==> src/rtl/parking_pkg.sv <==
// Shared types and default constants for the parking access controller.
package parking_pkg;

    typedef enum logic [2:0] {
        IDLE,
        WAIT_CODE,
        OPEN,
        BLOCKED,
        ALARM
    } park_state_e;

    localparam logic [15:0] DEF_PIN       = 16'h1234;
    localparam int          DEF_MAX_TRIES = 3;
    localparam int          DEF_TIMEOUT   = 64;
    localparam int          DEF_CAPACITY  = 8;
    localparam int          TRIES_W       = 4;

endpackage

==> src/rtl/parking_occ_counter.sv <==
// Saturating up/down vehicle counter; simultaneous up and down cancel out.
module parking_occ_counter
    import parking_pkg::*;
#(
    parameter int CAPACITY = DEF_CAPACITY,
    parameter int OCC_W    = $clog2(CAPACITY + 1)
) (
    input  logic             clk,
    input  logic             rst,
    input  logic             inc,
    input  logic             dec,
    output logic [OCC_W-1:0] count,
    output logic             full
);

    localparam logic [OCC_W-1:0] CAP = OCC_W'(CAPACITY);

    logic [OCC_W-1:0] count_q;
    logic [OCC_W-1:0] count_d;

    always_comb begin
        count_d = count_q;
        if (inc && !dec && count_q != CAP) begin
            count_d = count_q + 1'b1;
        end else if (dec && !inc && count_q != '0) begin
            count_d = count_q - 1'b1;
        end
    end

    always_ff @(posedge clk or posedge rst) begin
        if (rst) begin
            count_q <= '0;
        end else begin
            count_q <= count_d;
        end
    end

    assign count = count_q;
    assign full  = (count_q == CAP);

endmodule

==> src/rtl/parking_controller_param.sv <==
// Parking entry gate: PIN check with lockout, code timeout, tailgate alarm
// and occupancy tracking. All control outputs are registered.
module parking_controller_param
    import parking_pkg::*;
#(
    parameter int                CODE_W    = 16,
    parameter logic [CODE_W-1:0] PIN       = CODE_W'(DEF_PIN),
    parameter int                MAX_TRIES = DEF_MAX_TRIES,
    parameter int                TIMEOUT   = DEF_TIMEOUT,
    parameter int                CAPACITY  = DEF_CAPACITY,
    localparam int               OCC_W     = $clog2(CAPACITY + 1)
) (
    input  logic              clk,
    input  logic              rst,
    input  logic              vehicle_arrival,
    input  logic [CODE_W-1:0] code,
    input  logic              code_valid,
    input  logic              vehicle_left,
    input  logic              vehicle_exit,
    output logic              open_gate,
    output logic              close_gate,
    output logic              wrong_pin,
    output logic              blocked_gate,
    output logic              gate_alarm,
    output logic              lot_full,
    output logic [OCC_W-1:0]  occupancy
);

    localparam int                 TMR_W    = $clog2(TIMEOUT + 1);
    localparam logic [TMR_W-1:0]   TMR_LAST = TMR_W'(TIMEOUT - 1);
    localparam logic [TRIES_W-1:0] TRY_MAX  = TRIES_W'(MAX_TRIES);

    park_state_e        state_q, state_d;
    logic [TRIES_W-1:0] tries_q, tries_d;
    logic [TMR_W-1:0]   timer_q, timer_d;
    logic               open_q, open_d;
    logic               close_q, close_d;
    logic               wrong_q, wrong_d;
    logic               block_q, block_d;
    logic               alarm_q, alarm_d;
    logic               occ_inc;
    logic               pin_ok;

    assign pin_ok = code_valid && (code == PIN);

    always_comb begin
        state_d = state_q;
        tries_d = tries_q;
        timer_d = timer_q;
        close_d = 1'b0;
        wrong_d = 1'b0;
        occ_inc = 1'b0;
        unique case (state_q)
            IDLE: begin
                if (vehicle_arrival && !lot_full) begin
                    state_d = WAIT_CODE;
                    timer_d = '0;
                end
            end
            WAIT_CODE: begin
                if (code_valid) begin
                    timer_d = '0;
                    if (code == PIN) begin
                        state_d = OPEN;
                        tries_d = '0;
                    end else begin
                        wrong_d = 1'b1;
                        tries_d = tries_q + 1'b1;
                        if (tries_d >= TRY_MAX) begin
                            state_d = BLOCKED;
                        end
                    end
                end else if (timer_q == TMR_LAST) begin
                    state_d = IDLE;
                    tries_d = '0;
                    timer_d = '0;
                end else begin
                    timer_d = timer_q + 1'b1;
                end
            end
            OPEN: begin
                if (vehicle_left) begin
                    occ_inc = 1'b1;
                    if (vehicle_arrival) begin
                        state_d = ALARM;
                    end else begin
                        state_d = IDLE;
                        close_d = 1'b1;
                    end
                end
            end
            BLOCKED, ALARM: begin
                if (pin_ok) begin
                    state_d = IDLE;
                    tries_d = '0;
                end
            end
            default: state_d = IDLE;
        endcase
        // Level outputs follow the state being entered, giving one-cycle latency.
        open_d  = (state_d == OPEN);
        block_d = (state_d == BLOCKED) || (state_d == ALARM);
        alarm_d = (state_d == ALARM);
    end

    always_ff @(posedge clk or posedge rst) begin
        if (rst) begin
            state_q <= IDLE;
            tries_q <= '0;
            timer_q <= '0;
            open_q  <= 1'b0;
            close_q <= 1'b0;
            wrong_q <= 1'b0;
            block_q <= 1'b0;
            alarm_q <= 1'b0;
        end else begin
            state_q <= state_d;
            tries_q <= tries_d;
            timer_q <= timer_d;
            open_q  <= open_d;
            close_q <= close_d;
            wrong_q <= wrong_d;
            block_q <= block_d;
            alarm_q <= alarm_d;
        end
    end

    parking_occ_counter #(
        .CAPACITY (CAPACITY),
        .OCC_W    (OCC_W)
    ) u_occ (
        .clk   (clk),
        .rst   (rst),
        .inc   (occ_inc),
        .dec   (vehicle_exit),
        .count (occupancy),
        .full  (lot_full)
    );

    assign open_gate    = open_q;
    assign close_gate   = close_q;
    assign wrong_pin    = wrong_q;
    assign blocked_gate = block_q;
    assign gate_alarm   = alarm_q;

endmodule

==> config.mk <==
export PLATFORM = ihp-sg13g2
export DESIGN_NAME = parking_controller_param
export DESIGN_NICKNAME = d
export VERILOG_FILES = /design/src/rtl/parking_pkg.sv /design/src/rtl/parking_occ_counter.sv /design/src/rtl/parking_controller_param.sv
export SDC_FILE = /design/constraint.sdc
export NUM_CORES = 1
export LEC_CHECK = 0
export BUFFER_PORTS_ARGS = -buffer_cell sg13g2_buf_2
export CAP_MARGIN = 0
export CORE_MARGIN = 22
export CORE_UTILIZATION = 55
export DETAILED_ROUTE_END_ITERATION = 10
export GPL_TIMING_DRIVEN = 0
export PLACE_DENSITY_LB_ADDON = 0.15
export SLEW_MARGIN = 30
export SYNTH_ARGS = -nofsm -noshare
export SYNTH_HDL_FRONTEND = slang
export SYNTH_SLANG_ARGS = --single-unit
==> constraint.sdc <==
create_clock -name clk -period 3.2 [get_ports clk]
set_clock_uncertainty 0.1 [all_clocks]
set_input_delay 0.64 -clock clk [delete_from_list [all_inputs] [get_ports clk]]
set_output_delay 0.64 -clock clk [all_outputs]
set_load 0.005 [all_outputs]
# == Yosys cells after proc, flatten, opt, wreduce, memory -nomap -nowiden ==
# Cells that the tools add are included.
# op_classes
n_eq_ne,14
n_lt_le_gt_ge,1
n_reduce_logical,18
addsub,4
n_mux,28
# ops
operator,n
two-way mux 3 bit,8
two-way mux 4 bit,6
two-way mux 7 bit,3
equality test 16 x 13 -> 1 bit (second input constant),1
one-hot mux 7 bit (2 select lines),1
equality test 3 x 2 -> 1 bit (second input constant),4
one-hot mux 3 bit (4 select lines),1
adder 4 x 1 -> 4 bit (second input constant),2
two-way mux 1 bit,8
one-hot mux 4 bit (2 select lines),1
adder 7 x 1 -> 7 bit (second input constant),1
equality test 7 x 6 -> 1 bit (second input constant),1
equality test 3 bit (second input constant),2
logical AND 1 bit,6
nonzero test 2 bit,3
equality test 4 bit (second input constant),1
>= comparator 4 x 2 -> 1 bit (second input constant),1
inequality test 2 bit (second input constant),2
inequality test 4 bit (second input constant),1
nonzero test 4 bit,1
subtractor 4 x 1 -> 4 bit (second input constant),1
equality test 3 x 1 -> 1 bit (second input constant),1
logical NOT 1 bit,3
logical NOT 3 bit,1
5 further kinds,5
# word_totals
input_bits,22
regBits,23

# == Logic depth before layout (Yosys ltp) ==
# Gate-level depths: netlist of run 1.
# logic_depth
ltp_word,8
mapped_depth,7

# == By module ==
# A second synthesis of run 1 with hierarchy kept.
# unflattened
hier_cells,150
area_unflattened_um2,2324.2
# by_module_without_submodules
mod,cells_each,area_per_inst_um2,seq_area_each_um2,n_inst
parking_controller_param,116,1803.5,881.8,1
parking_occ_counter,34,520.7,196.0,1

# == Worst setup path after synthesis of run 1 ==
# Ideal clock, no wire load.
# synth_path
kind,input port to flip-flop
startpoint,input port code[11]
endpoint,"register open_q, in the netlist open_gate"
t_required_ns,2.975
setup_ns,0.125
setup_slack_ns,1.554
path_buffers,0
path_stages,6
arrival_ns,1.421
cell_sequence,nor4_2 -> nand4_1 -> or3_1 -> and2_1 -> a221oi_1 -> nor2b_1
# synth_between
elab_chain_len,5
elab_cells_between_ends,7
classes_between,2 x eq/ne; 4 x mux; 1 x reduce/logical
# synth_lines
item,line,source
start: declaration,parking_controller_param.sv:16,"input logic [CODE_W-1:0] code,"
equality test 16 x 13 -> 1 bit *,"parking_controller_param.sv:44, parking_controller_param.sv:63",
two-way mux 3 bit or logical AND 1 bit (tied branches),"parking_controller_param.sv:63, parking_controller_param.sv:44",
"two-way mux 3 bit, on equally long branches","parking_controller_param.sv:61, parking_controller_param.sv:93",
one-hot mux 3 bit (4 select lines) *,parking_controller_param.sv:53,unique case (state_q)
equality test 3 x 2 -> 1 bit *,parking_controller_param.sv:101,open_d = (state_d == OPEN);
named net open_d,parking_controller_param.sv:36,"logic open_q, open_d;"
end signal: assignment,parking_controller_param.sv:120,open_q <= open_d;
end: declaration,parking_controller_param.sv:36,
# The timed path passes the listed nets; every way through them passes the cells marked *.
# A chain may end at the register's enable or synchronous reset.

# == Final worst setup path of run 1 ==
# Ends and elaborated chain as after synthesis.

==> results.json, run 1 <==
{
  "core_mm2": 0.00389,
  "setup_tns_ps": 0,
  "cap_violations": 0,
  "drt-metal2-wl_um": 2750,
  "path_depth": 7,
  "r2r-end": "timer_q[2]$_DFFE_PP0P_",
  "maxUsedRoutingLayer": "Metal4",
  "timing.rr.start": "u_occ.count[2]$_DFFE_PP0P_",
  "crit_required_ps": 3180,
  "crit_buf_inv": 1,
  "post-route-min-period_ps": 1650,
  "syn_area_mm2": 0.00229,
  "setup_viol": 0,
  "drv_fanout": 0,
  "portBuffers": 31,
  "yosys_warnings": 1,
  "drc_errors": 0,
  "hold_viol": 0,
  "final_nets": 220,
  "finish.utilization_pct": 68.8,
  "cts.sinks": 22,
  "path_delay_family": "simple AND/OR/NAND/NOR gates",
  "p_total_w": 0.000904,
  "rsz0062_at_grt": "no",
  "cp_slowest_cell": "or3_1",
  "synth_seq_cells": 22,
  "core.rowCount": 16,
  "p_leak_nw": 88.8,
  "yosysSeqAreaShare_pct": 47.1,
  "place_ws_ps": 1330,
  "place_congestion": 0.488,
  "grt_max_degree": 9,
  "nWellTaps": 0,
  "grt-ovfl-total": 0,
  "clockBufferDepth": 2,
  "layout_commonest_cell": "buf_2",
  "worstRegToRegCells": 7,
  "root_buffer": "buf_2",
  "routed_via_density": 6.09,
  "drtAntennaViolNets": 0,
  "die_h_um": 108,
  "fp.dieW_um": 108,
  "cp-start-kind": "primary input",
  "worstSetupEndpoint": "open_gate$_DFF_PP0_",
  "worstMarginPinSlew_ps": 389,
  "path_class": "primary input to register",
  "hold_class": "register to register",
  "fin_crit_sh_pct": 51.5,
  "wl_metal3_um": 1690,
  "critPathMaxStageDelay_ps": 200,
  "cts_tree": "built",
  "cp_max_fo": 3,
  "dpl.cell_count": 191,
  "endpoint_kind": "register",
  "drive_gt1_share_pct": 20.2,
  "antenna_found_initial": 0,
  "start_util_pct": 58.8,
  "status": "finished, final reports clean",
  "path_cells": "buf_2, nor4_2, nand4_1, or3_1, and2_1, a221oi_1, nor2b_1",
  "multiInputGateArea_mm2": 0.00110,
  "synthDistinctLibCells": 26,
  "via_count": 1205,
  "power_density_mw_per_mm2": 338,
  "syn_area_per_cell_um2": 14.9,
  "ir_drop_mv": 2.32,
  "startpoint": "code[11]",
  "antenna_cells": 0,
  "postLayoutSetupSlackWorst_ps": 1550,
  "reg2reg_slack_ps": 1770,
  "wl_metal4_um": 57,
  "final_cell_mix": "buf_2 (37), o21ai_1 (24), dfrbpq_1 (22), nor2_1 (16), inv_1 (14)",
  "syn_inst": 153,
  "syn_nets": 175,
  "fmax_mhz": 607,
  "cts_resized": 0,
  "drt_first_pass_iters": 4,
  "insertion_delay_ps": 200,
  "first_global_vias": 1148,
  "arrival_ps": 1630,
  "ios": 32,
  "syn_to_final_growth_pct": 17.0,
  "finalNonFillerCells": 198,
  "dpl.hpwl_um": 3690,
  "final_max_slew_viol_count": 0,
  "slew_headroom_pct": 84.5,
  "clk_pin_slew_ps": 70,
  "grtUsageTotal_pct": 5.50,
  "fill_cells": 200,
  "grt_pass1_wl_um": 7180,
  "cts_inserted_buffers": 5,
  "drt_iter0_drc": 90,
  "routed_wl_um": 4500,
  "cts_hold_buf": 0,
  "cts_htree_levels": 2,
  "postCtsSetupRepairBufs": 0,
  "wl_per_cell_um": 22.7,
  "die_area_mm2": 0.0118,
  "register_area_mm2": 0.00108
}
-- report_power, final --
| part | switching (W) | internal, W |
|---|---|---|
| sequential | 0.0000415 | 0.000478 |
| clock | 0.0000597 | 0.0000332 |
| combinational | 0.000166 | 0.000126 |
| total | 0.000267 | 0.000638 |
-- cells by family (layout without fill, tap and decap cells) --
| group | count (synthesis) | in the layout | share of synthesized area [%] |
|---|---|---|---|
| xor gates and xnor gates | 3 | 3 | 1.90 |
| DFF | 22 | 22 | 47.1 |
| and+or+nand+nor | 69 | 69 | 27.5 |
| AOI/OAI and AO/OA | 43 | 43 | 18.2 |
| buffers and inverters | 15 | 60 | 4.52 |
| muxes | 1 | 1 | 0.794 |
-- synth_stat cells --
cell / n / area share, %
xnor2_1: 1 / 0.63
or2_1: 3 / 1.2
a221oi_1: 3 / 1.9
and4_1: 2 / 1.3
nand3_1: 7 / 2.8
o21ai_1: 24 / 9.5
nand2b_1: 5 / 2.0
nor4_2: 1 / 0.95
or4_1: 1 / 0.63
xor2_1: 2 / 1.3
nor2b_1: 7 / 2.8
nand4_1: 3 / 1.4
a22oi_1: 1 / 0.47
inv_1: 12 / 2.9
nand2_1: 10 / 3.2
buf_4: 2 / 1.3
a21oi_1: 13 / 5.2
dfrbpq_1: 22 / 47
nor3_1: 6 / 2.4
and2_1: 4 / 1.6
mux2_1: 1 / 0.79
a21o_1: 2 / 1.1
nor2_1: 16 / 5.1
nand3b_1: 2 / 1.1
or3_1: 2 / 1.1
buf_2: 1 / 0.40
-- flip-flops by register name (all words and copies together), names as in the netlist --
| signal | flops |
|---|---|
| tries_q | 4 |
| u_occ.count | 4 |
| open_gate | 1 |
| blocked_gate | 1 |
| state_q | 3 |
| wrong_pin | 1 |
| timer_q | 7 |
| close_gate | 1 |
-- routing by layer --
layer,track usage (%),vias up
Metal1,-,641
Metal4,0,0
Metal5,0,-
Metal2,16.3,544
Metal3,6.98,20
-- worst min path at each step --
stage / slack (ps) / startpoint / cells after the start / to
floorplan: 150 / timer_q[6]$_DFFE_PP0P_ / 2 / timer_q[6]$_DFFE_PP0P_
global placement: 170 / timer_q[6]$_DFFE_PP0P_ / 2 / timer_q[6]$_DFFE_PP0P_
detailed placement: 170 / timer_q[6]$_DFFE_PP0P_ / 2 / timer_q[6]$_DFFE_PP0P_
CTS: 190 / timer_q[6]$_DFFE_PP0P_ / 2 / timer_q[6]$_DFFE_PP0P_
global route: 230 / timer_q[6]$_DFFE_PP0P_ / 2 / timer_q[6]$_DFFE_PP0P_
finish: 190 / timer_q[6]$_DFFE_PP0P_ / 2 / timer_q[6]$_DFFE_PP0P_
-- worst register-to-register path, stage by stage (launching register included) --
cell and delay (ps):
dfrbpq_1 190, buf_2 80, buf_1 140, nor3_1 160, nor2b_1 90, o21ai_1 330
nand2_1 120, o21ai_1 60
-- layout make-up --
| class | instances | area share [%] |
|---|---|---|
| clock buffer | 5 | 1.70 |
| multi-input combinational | 116 | 41.3 |
| inverter | 12 | 2.44 |
| buffer | 3 | 1.42 |
| sequential | 22 | 40.3 |
| clock inverter | 2 | 0.407 |
| timing repair buffer | 38 | 12.4 |
-- metrics by stage --
| stage | area (µm²) | hold slack, ps |
|---|---|---|
| after CTS | 2670 | 192 |
| final | 2670 | 189 |
| after detailed placement | 2620 | 174 |
| after global routing | 2670 | 233 |
| after global placement | 2570 | 172 |
| after floorplan | 2290 | 155 |
(Power assumes the default switching activity.)
==> run 2: changes to the inputs <==
CORE_UTILIZATION = 54   (was 55)
clock period = 1.6 ns   (was 3.2 ns; I/O delays follow)
==> results.json, run 2 (synthesized netlist as in run 1, its figures left out) <==
{
  "status": "finished, final reports clean",
  "hold_viol": 0,
  "reg2reg_slack_ps": 200,
  "cts_inserted_buffers": 5,
  "ios": 32,
  "grt_pass1_wl_um": 7430,
  "cts_htree_levels": 2,
  "start_util_pct": 54.9,
  "grt_max_degree": 9,
  "core_mm2": 0.00416,
  "crit_buf_inv": 2,
  "place_ws_ps": 21.6,
  "cp-start-kind": "register",
  "crit_required_ps": 1560,
  "arrival_ps": 1370,
  "cts_hold_buf": 0,
  "pwr-share-seq_pct": 57.8,
  "wl_per_cell_um": 23.5,
  "path_delay_family": "simple AND/OR/NAND/NOR gates",
  "layout_commonest_cell": "buf_2",
  "postCtsSetupRepairBufs": 0,
  "antenna_cells": 0,
  "cts_resized": 0,
  "drtAntennaViolNets": 0,
  "hold_class": "primary input to register",
  "die_h_um": 109,
  "worstRegToRegCells": 7,
  "cp_max_fo": 8,
  "slew_headroom_pct": 86.2,
  "p_sw_w": 0.000526,
  "critPathMaxStageDelay_ps": 300,
  "clockBufferDepth": 2,
  "fill_cells": 219,
  "endpoint_kind": "register",
  "drive_gt1_share_pct": 20.2,
  "clkPwrFrac_pct": 10.3,
  "routed_wl_um": 4650,
  "final_nets": 220,
  "dpl_cell_area_mm2": 0.00262,
  "final_cell_area_mm2": 0.00267,
  "path_class": "register to register",
  "core.rowCount": 17,
  "root_buffer": "buf_2",
  "postLayoutSetupSlackWorst_ps": 196,
  "routed_via_density": 6.11,
  "fp.dieW_um": 109,
  "clk_pin_slew_ps": 70,
  "ir_drop_mv": 5.08,
  "via_count": 1210,
  "power_density_mw_per_mm2": 674,
  "grtUsageTotal_pct": 5.64,
  "top_register": "timer_q",
  "finish.utilization_pct": 64.2,
  "insertion_delay_ps": 200,
  "drv_fanout": 0,
  "cts.sinks": 22,
  "final_max_slew_viol_count": 0,
  "setup_tns_ps": 0,
  "timing.rr.start": "u_occ.count[2]$_DFFE_PP0P_",
  "cap_violations": 0,
  "largest_register_ffs": 7,
  "worstMarginPinSlew_ps": 345,
  "worstSetupEndpoint": "timer_q[3]$_DFFE_PP0P_",
  "antenna_found_initial": 0,
  "register_area_mm2": 0.00108,
  "syn_to_final_growth_pct": 17.0,
  "p_leak_nw": 105,
  "fin_crit_sh_pct": 87.8,
  "dpl.hpwl_um": 3710,
  "critPathMostFrequentCell": "o21ai_1",
  "intPower_w": 0.00128,
  "final_cell_mix": "buf_2 (37), o21ai_1 (24), dfrbpq_1 (22), nor2_1 (16), inv_1 (14)",
  "cts_tree": "built",
  "grt-ovfl-total": 0,
  "cp_slowest_cell": "o21ai_1",
  "comb_power_share_pct": 32.0,
  "path_depth": 7,
  "multiInputGateArea_mm2": 0.00110,
  "rsz0062_at_grt": "no",
  "p_total_w": 0.00180,
  "drt_first_pass_iters": 4,
  "path_cells": "buf_2, buf_1, nor3_1, nor2b_1, o21ai_1, nand2_1, o21ai_1",
  "r2r-end": "timer_q[3]$_DFFE_PP0P_",
  "drc_errors": 0,
  "die_area_mm2": 0.0119,
  "sw_frac_of_total_pct": 29.2,
  "startpoint": "u_occ.count[2]$_DFFE_PP0P_",
  "place_congestion": 0.492,
  "drt_iter0_drc": 121,
  "post-route-min-period_ps": 1400,
  "first_global_vias": 1197,
  "fmax_mhz": 712,
  "nWellTaps": 0,
  "portBuffers": 31,
  "setup_viol": 0
}
[run 2: cell counts in the layout (fill, tap and decap cells not counted)]
No cell type changed its count.
[run 2: per-layer routing]
layer | GRT usage [%] | vias up | routed length, µm | share of wire, %
Metal5 | 0 | - | 2 | 0.043
Metal4 | 0.361 | 2 | 174 | 3.7
Metal3 | 7.32 | 34 | 1750 | 38
Metal2 | 16.1 | 533 | 2720 | 58
Metal1 | - | 641 | - | -
[run 2: worst min-delay path by stage]
stage / startpoint / endpoint / slack (ps) / depth (start not counted)
CTS: vehicle_arrival / close_gate$_DFF_PP0_ / 170 / 2
detailed placement: timer_q[6]$_DFFE_PP0P_ / timer_q[6]$_DFFE_PP0P_ / 190 / 2
floorplan: timer_q[6]$_DFFE_PP0P_ / timer_q[6]$_DFFE_PP0P_ / 150 / 2
finish: vehicle_arrival / close_gate$_DFF_PP0_ / 170 / 2
global route: vehicle_arrival / close_gate$_DFF_PP0_ / 160 / 2
global placement: timer_q[6]$_DFFE_PP0P_ / timer_q[6]$_DFFE_PP0P_ / 170 / 2
[run 2: power by group through the flow]
stage / Combinational, W / Clock (W) / Sequential, W
after global routing: 0.000646 / 0.000211 / 0.00105
after CTS: 0.000578 / 0.000188 / 0.00104
final: 0.000576 / 0.000185 / 0.00104
after detailed placement: 0.000574 / 0 / 0.00105
after floorplan: 0.000382 / 0 / 0.00105
after global placement: 0.000516 / 0 / 0.00106
[run 2: final cells by class]
| class | instances | share of cell area [%] |
|---|---|---|
| plain buffers | 3 | 1.42 |
| clock buffers | 5 | 1.70 |
| clock inverters | 2 | 0.407 |
| inverters | 12 | 2.44 |
| multi-input cells | 116 | 41.3 |
| flip-flops and latches | 22 | 40.3 |
| repair buffers | 38 | 12.4 |
[run 2: metrics by stage]
stage / std cells / hold WS [ps]
2_1_floorplan: 153 / 155
6_report: 198 / 168
5_1_grt: 198 / 156
3_5_place_dp: 191 / 191
3_3_place_gp: 184 / 172
4_1_cts: 198 / 165
==> run 3: changes to the inputs <==
ABC_CLOCK_PERIOD_IN_PS = 1600   (was not set)
CTS_BUF_LIST = sg13g2_buf_8 sg13g2_buf_16   (was not set)
==> results.json, run 3 (synthesized netlist as in run 1, its figures left out) <==
{
  "status": "finished, final reports clean",
  "drtAntennaViolNets": 0,
  "crit_buf_inv": 1,
  "critPathMaxStageDelay_ps": 210,
  "fp.dieW_um": 109,
  "setup_viol": 0,
  "grt-ovfl-total": 0,
  "path_class": "primary input to register",
  "postLayoutSetupSlackWorst_ps": 162,
  "final_nets": 220,
  "root_buffer": "buf_8",
  "wl_per_cell_um": 23.8,
  "rsz0062_at_grt": "no",
  "power_density_mw_per_mm2": 728,
  "clk_pin_slew_ps": 30,
  "cp_max_fo": 3,
  "endpoint_kind": "register",
  "syn_to_final_growth_pct": 20.2,
  "crit_required_ps": 1520,
  "grt_max_degree": 9,
  "portBuffers": 31,
  "path_cells": "buf_2, nor4_2, nand4_1, or3_1, and2_1, a221oi_1, nor2b_1",
  "slew_headroom_pct": 85.9,
  "nWellTaps": 0,
  "clockBufferDepth": 2,
  "hold_class": "register to register",
  "dpl.cell_count": 191,
  "path_delay_family": "simple AND/OR/NAND/NOR gates",
  "core.rowCount": 17,
  "drt_first_pass_iters": 4,
  "arrival_ps": 1360,
  "via_count": 1228,
  "cts.sinks": 22,
  "insertion_delay_ps": 140,
  "final_max_slew_viol_count": 0,
  "die_h_um": 109,
  "ios": 32,
  "final_cell_mix": "buf_2 (32), o21ai_1 (24), dfrbpq_1 (22), nor2_1 (16), inv_1 (14)",
  "post-route-min-period_ps": 1440,
  "finalNonFillerCells": 198,
  "grt_pass1_wl_um": 7500,
  "routed_via_density": 6.20,
  "worstMarginPinSlew_ps": 352,
  "drv_fanout": 0,
  "grtUsageTotal_pct": 5.73,
  "routed_wl_um": 4710,
  "drive_gt1_share_pct": 20.2,
  "cap_violations": 0,
  "fin_crit_sh_pct": 89.9,
  "postCtsSetupRepairBufs": 0,
  "p_total_w": 0.00200,
  "dpl.hpwl_um": 3710,
  "drc_errors": 0,
  "cts_tree": "built",
  "hold_viol": 0,
  "antenna_found_initial": 0,
  "cts_resized": 0,
  "reg2reg_slack_ps": 200,
  "startpoint": "code[11]",
  "drt_iter0_drc": 132,
  "timing.rr.start": "state_q[0]$_DFF_PP0_",
  "fmax_mhz": 695,
  "layout_commonest_cell": "buf_2",
  "cts_hold_buf": 0,
  "setup_tns_ps": 0,
  "cts_htree_levels": 2,
  "antenna_cells": 0,
  "place_ws_ps": 21.6,
  "first_global_vias": 1222,
  "cts_inserted_buffers": 5,
  "cp-start-kind": "primary input",
  "worstHoldStart": "timer_q[6]$_DFFE_PP0P_",
  "ir_drop_mv": 6.15,
  "place_congestion": 0.492,
  "top_register": "timer_q",
  "whs_ps": 194,
  "p_leak_nw": 103,
  "cp_slowest_cell": "or3_1",
  "start_util_pct": 54.9,
  "largest_register_ffs": 7,
  "die_area_mm2": 0.0119,
  "core_mm2": 0.00416
}
## run 3: worst paths after layout
| check | cells past startpoint | endpoint |
|---|---|---|
| setup / recovery | 7 | open_gate$_DFF_PP0_ |
| hold / removal | 2 | timer_q[6]$_DFFE_PP0P_ |
| setup reg to reg | 7 | tries_q[1]$_DFFE_PP0P_ |
| hold reg to reg | 2 | timer_q[6]$_DFFE_PP0P_ |
| max in group asynchronous | 4 | tries_q[3]$_DFFE_PP0P_ |
| min in group asynchronous | 3 | u_occ.count[3]$_DFFE_PP0P_ |
## run 3: stage by stage
step / utilization [%] / area (µm²)
3_3_place_gp: 61.7 / 2570
3_5_place_dp: 62.9 / 2620
2_1_floorplan: - / 2290
4_1_cts: 66.0 / 2750
5_1_grt: 66.0 / 2750
6_report: 66.0 / 2750
## run 3: worst register-to-register path, delay by kind of cell (launching register included)
family	cells	stage delay, ps
DFF	1	180
and+or+nand+nor	1	190
buffers and inverters	3	330
AOI/OAI and AO/OA	3	460
## run 3: metal layers
metal / GRT usage [%] / vias to the layer above / wire [µm]
Metal1: - / 646 / -
Metal2: 16.7 / 541 / 2830
Metal3: 7.17 / 41 / 1710
Metal4: 0.401 / 0 / 173
Metal5: 0 / - / 0
## run 3: area by class of cell
type,count,area [µm²]
clock buffer,5,118
clock inverter,2,10.9
buffer,3,38.1
timing repair buffer,38,332
sequential,22,1080
fill,214,1420
inverter,12,65.3
multi-input combinational,116,1100
## run 3: power by group
part           total (W)  internal [W]  switching, W
sequential       0.00105      0.000965     0.0000841
clock           0.000370      0.000234      0.000136
combinational   0.000580      0.000253      0.000328
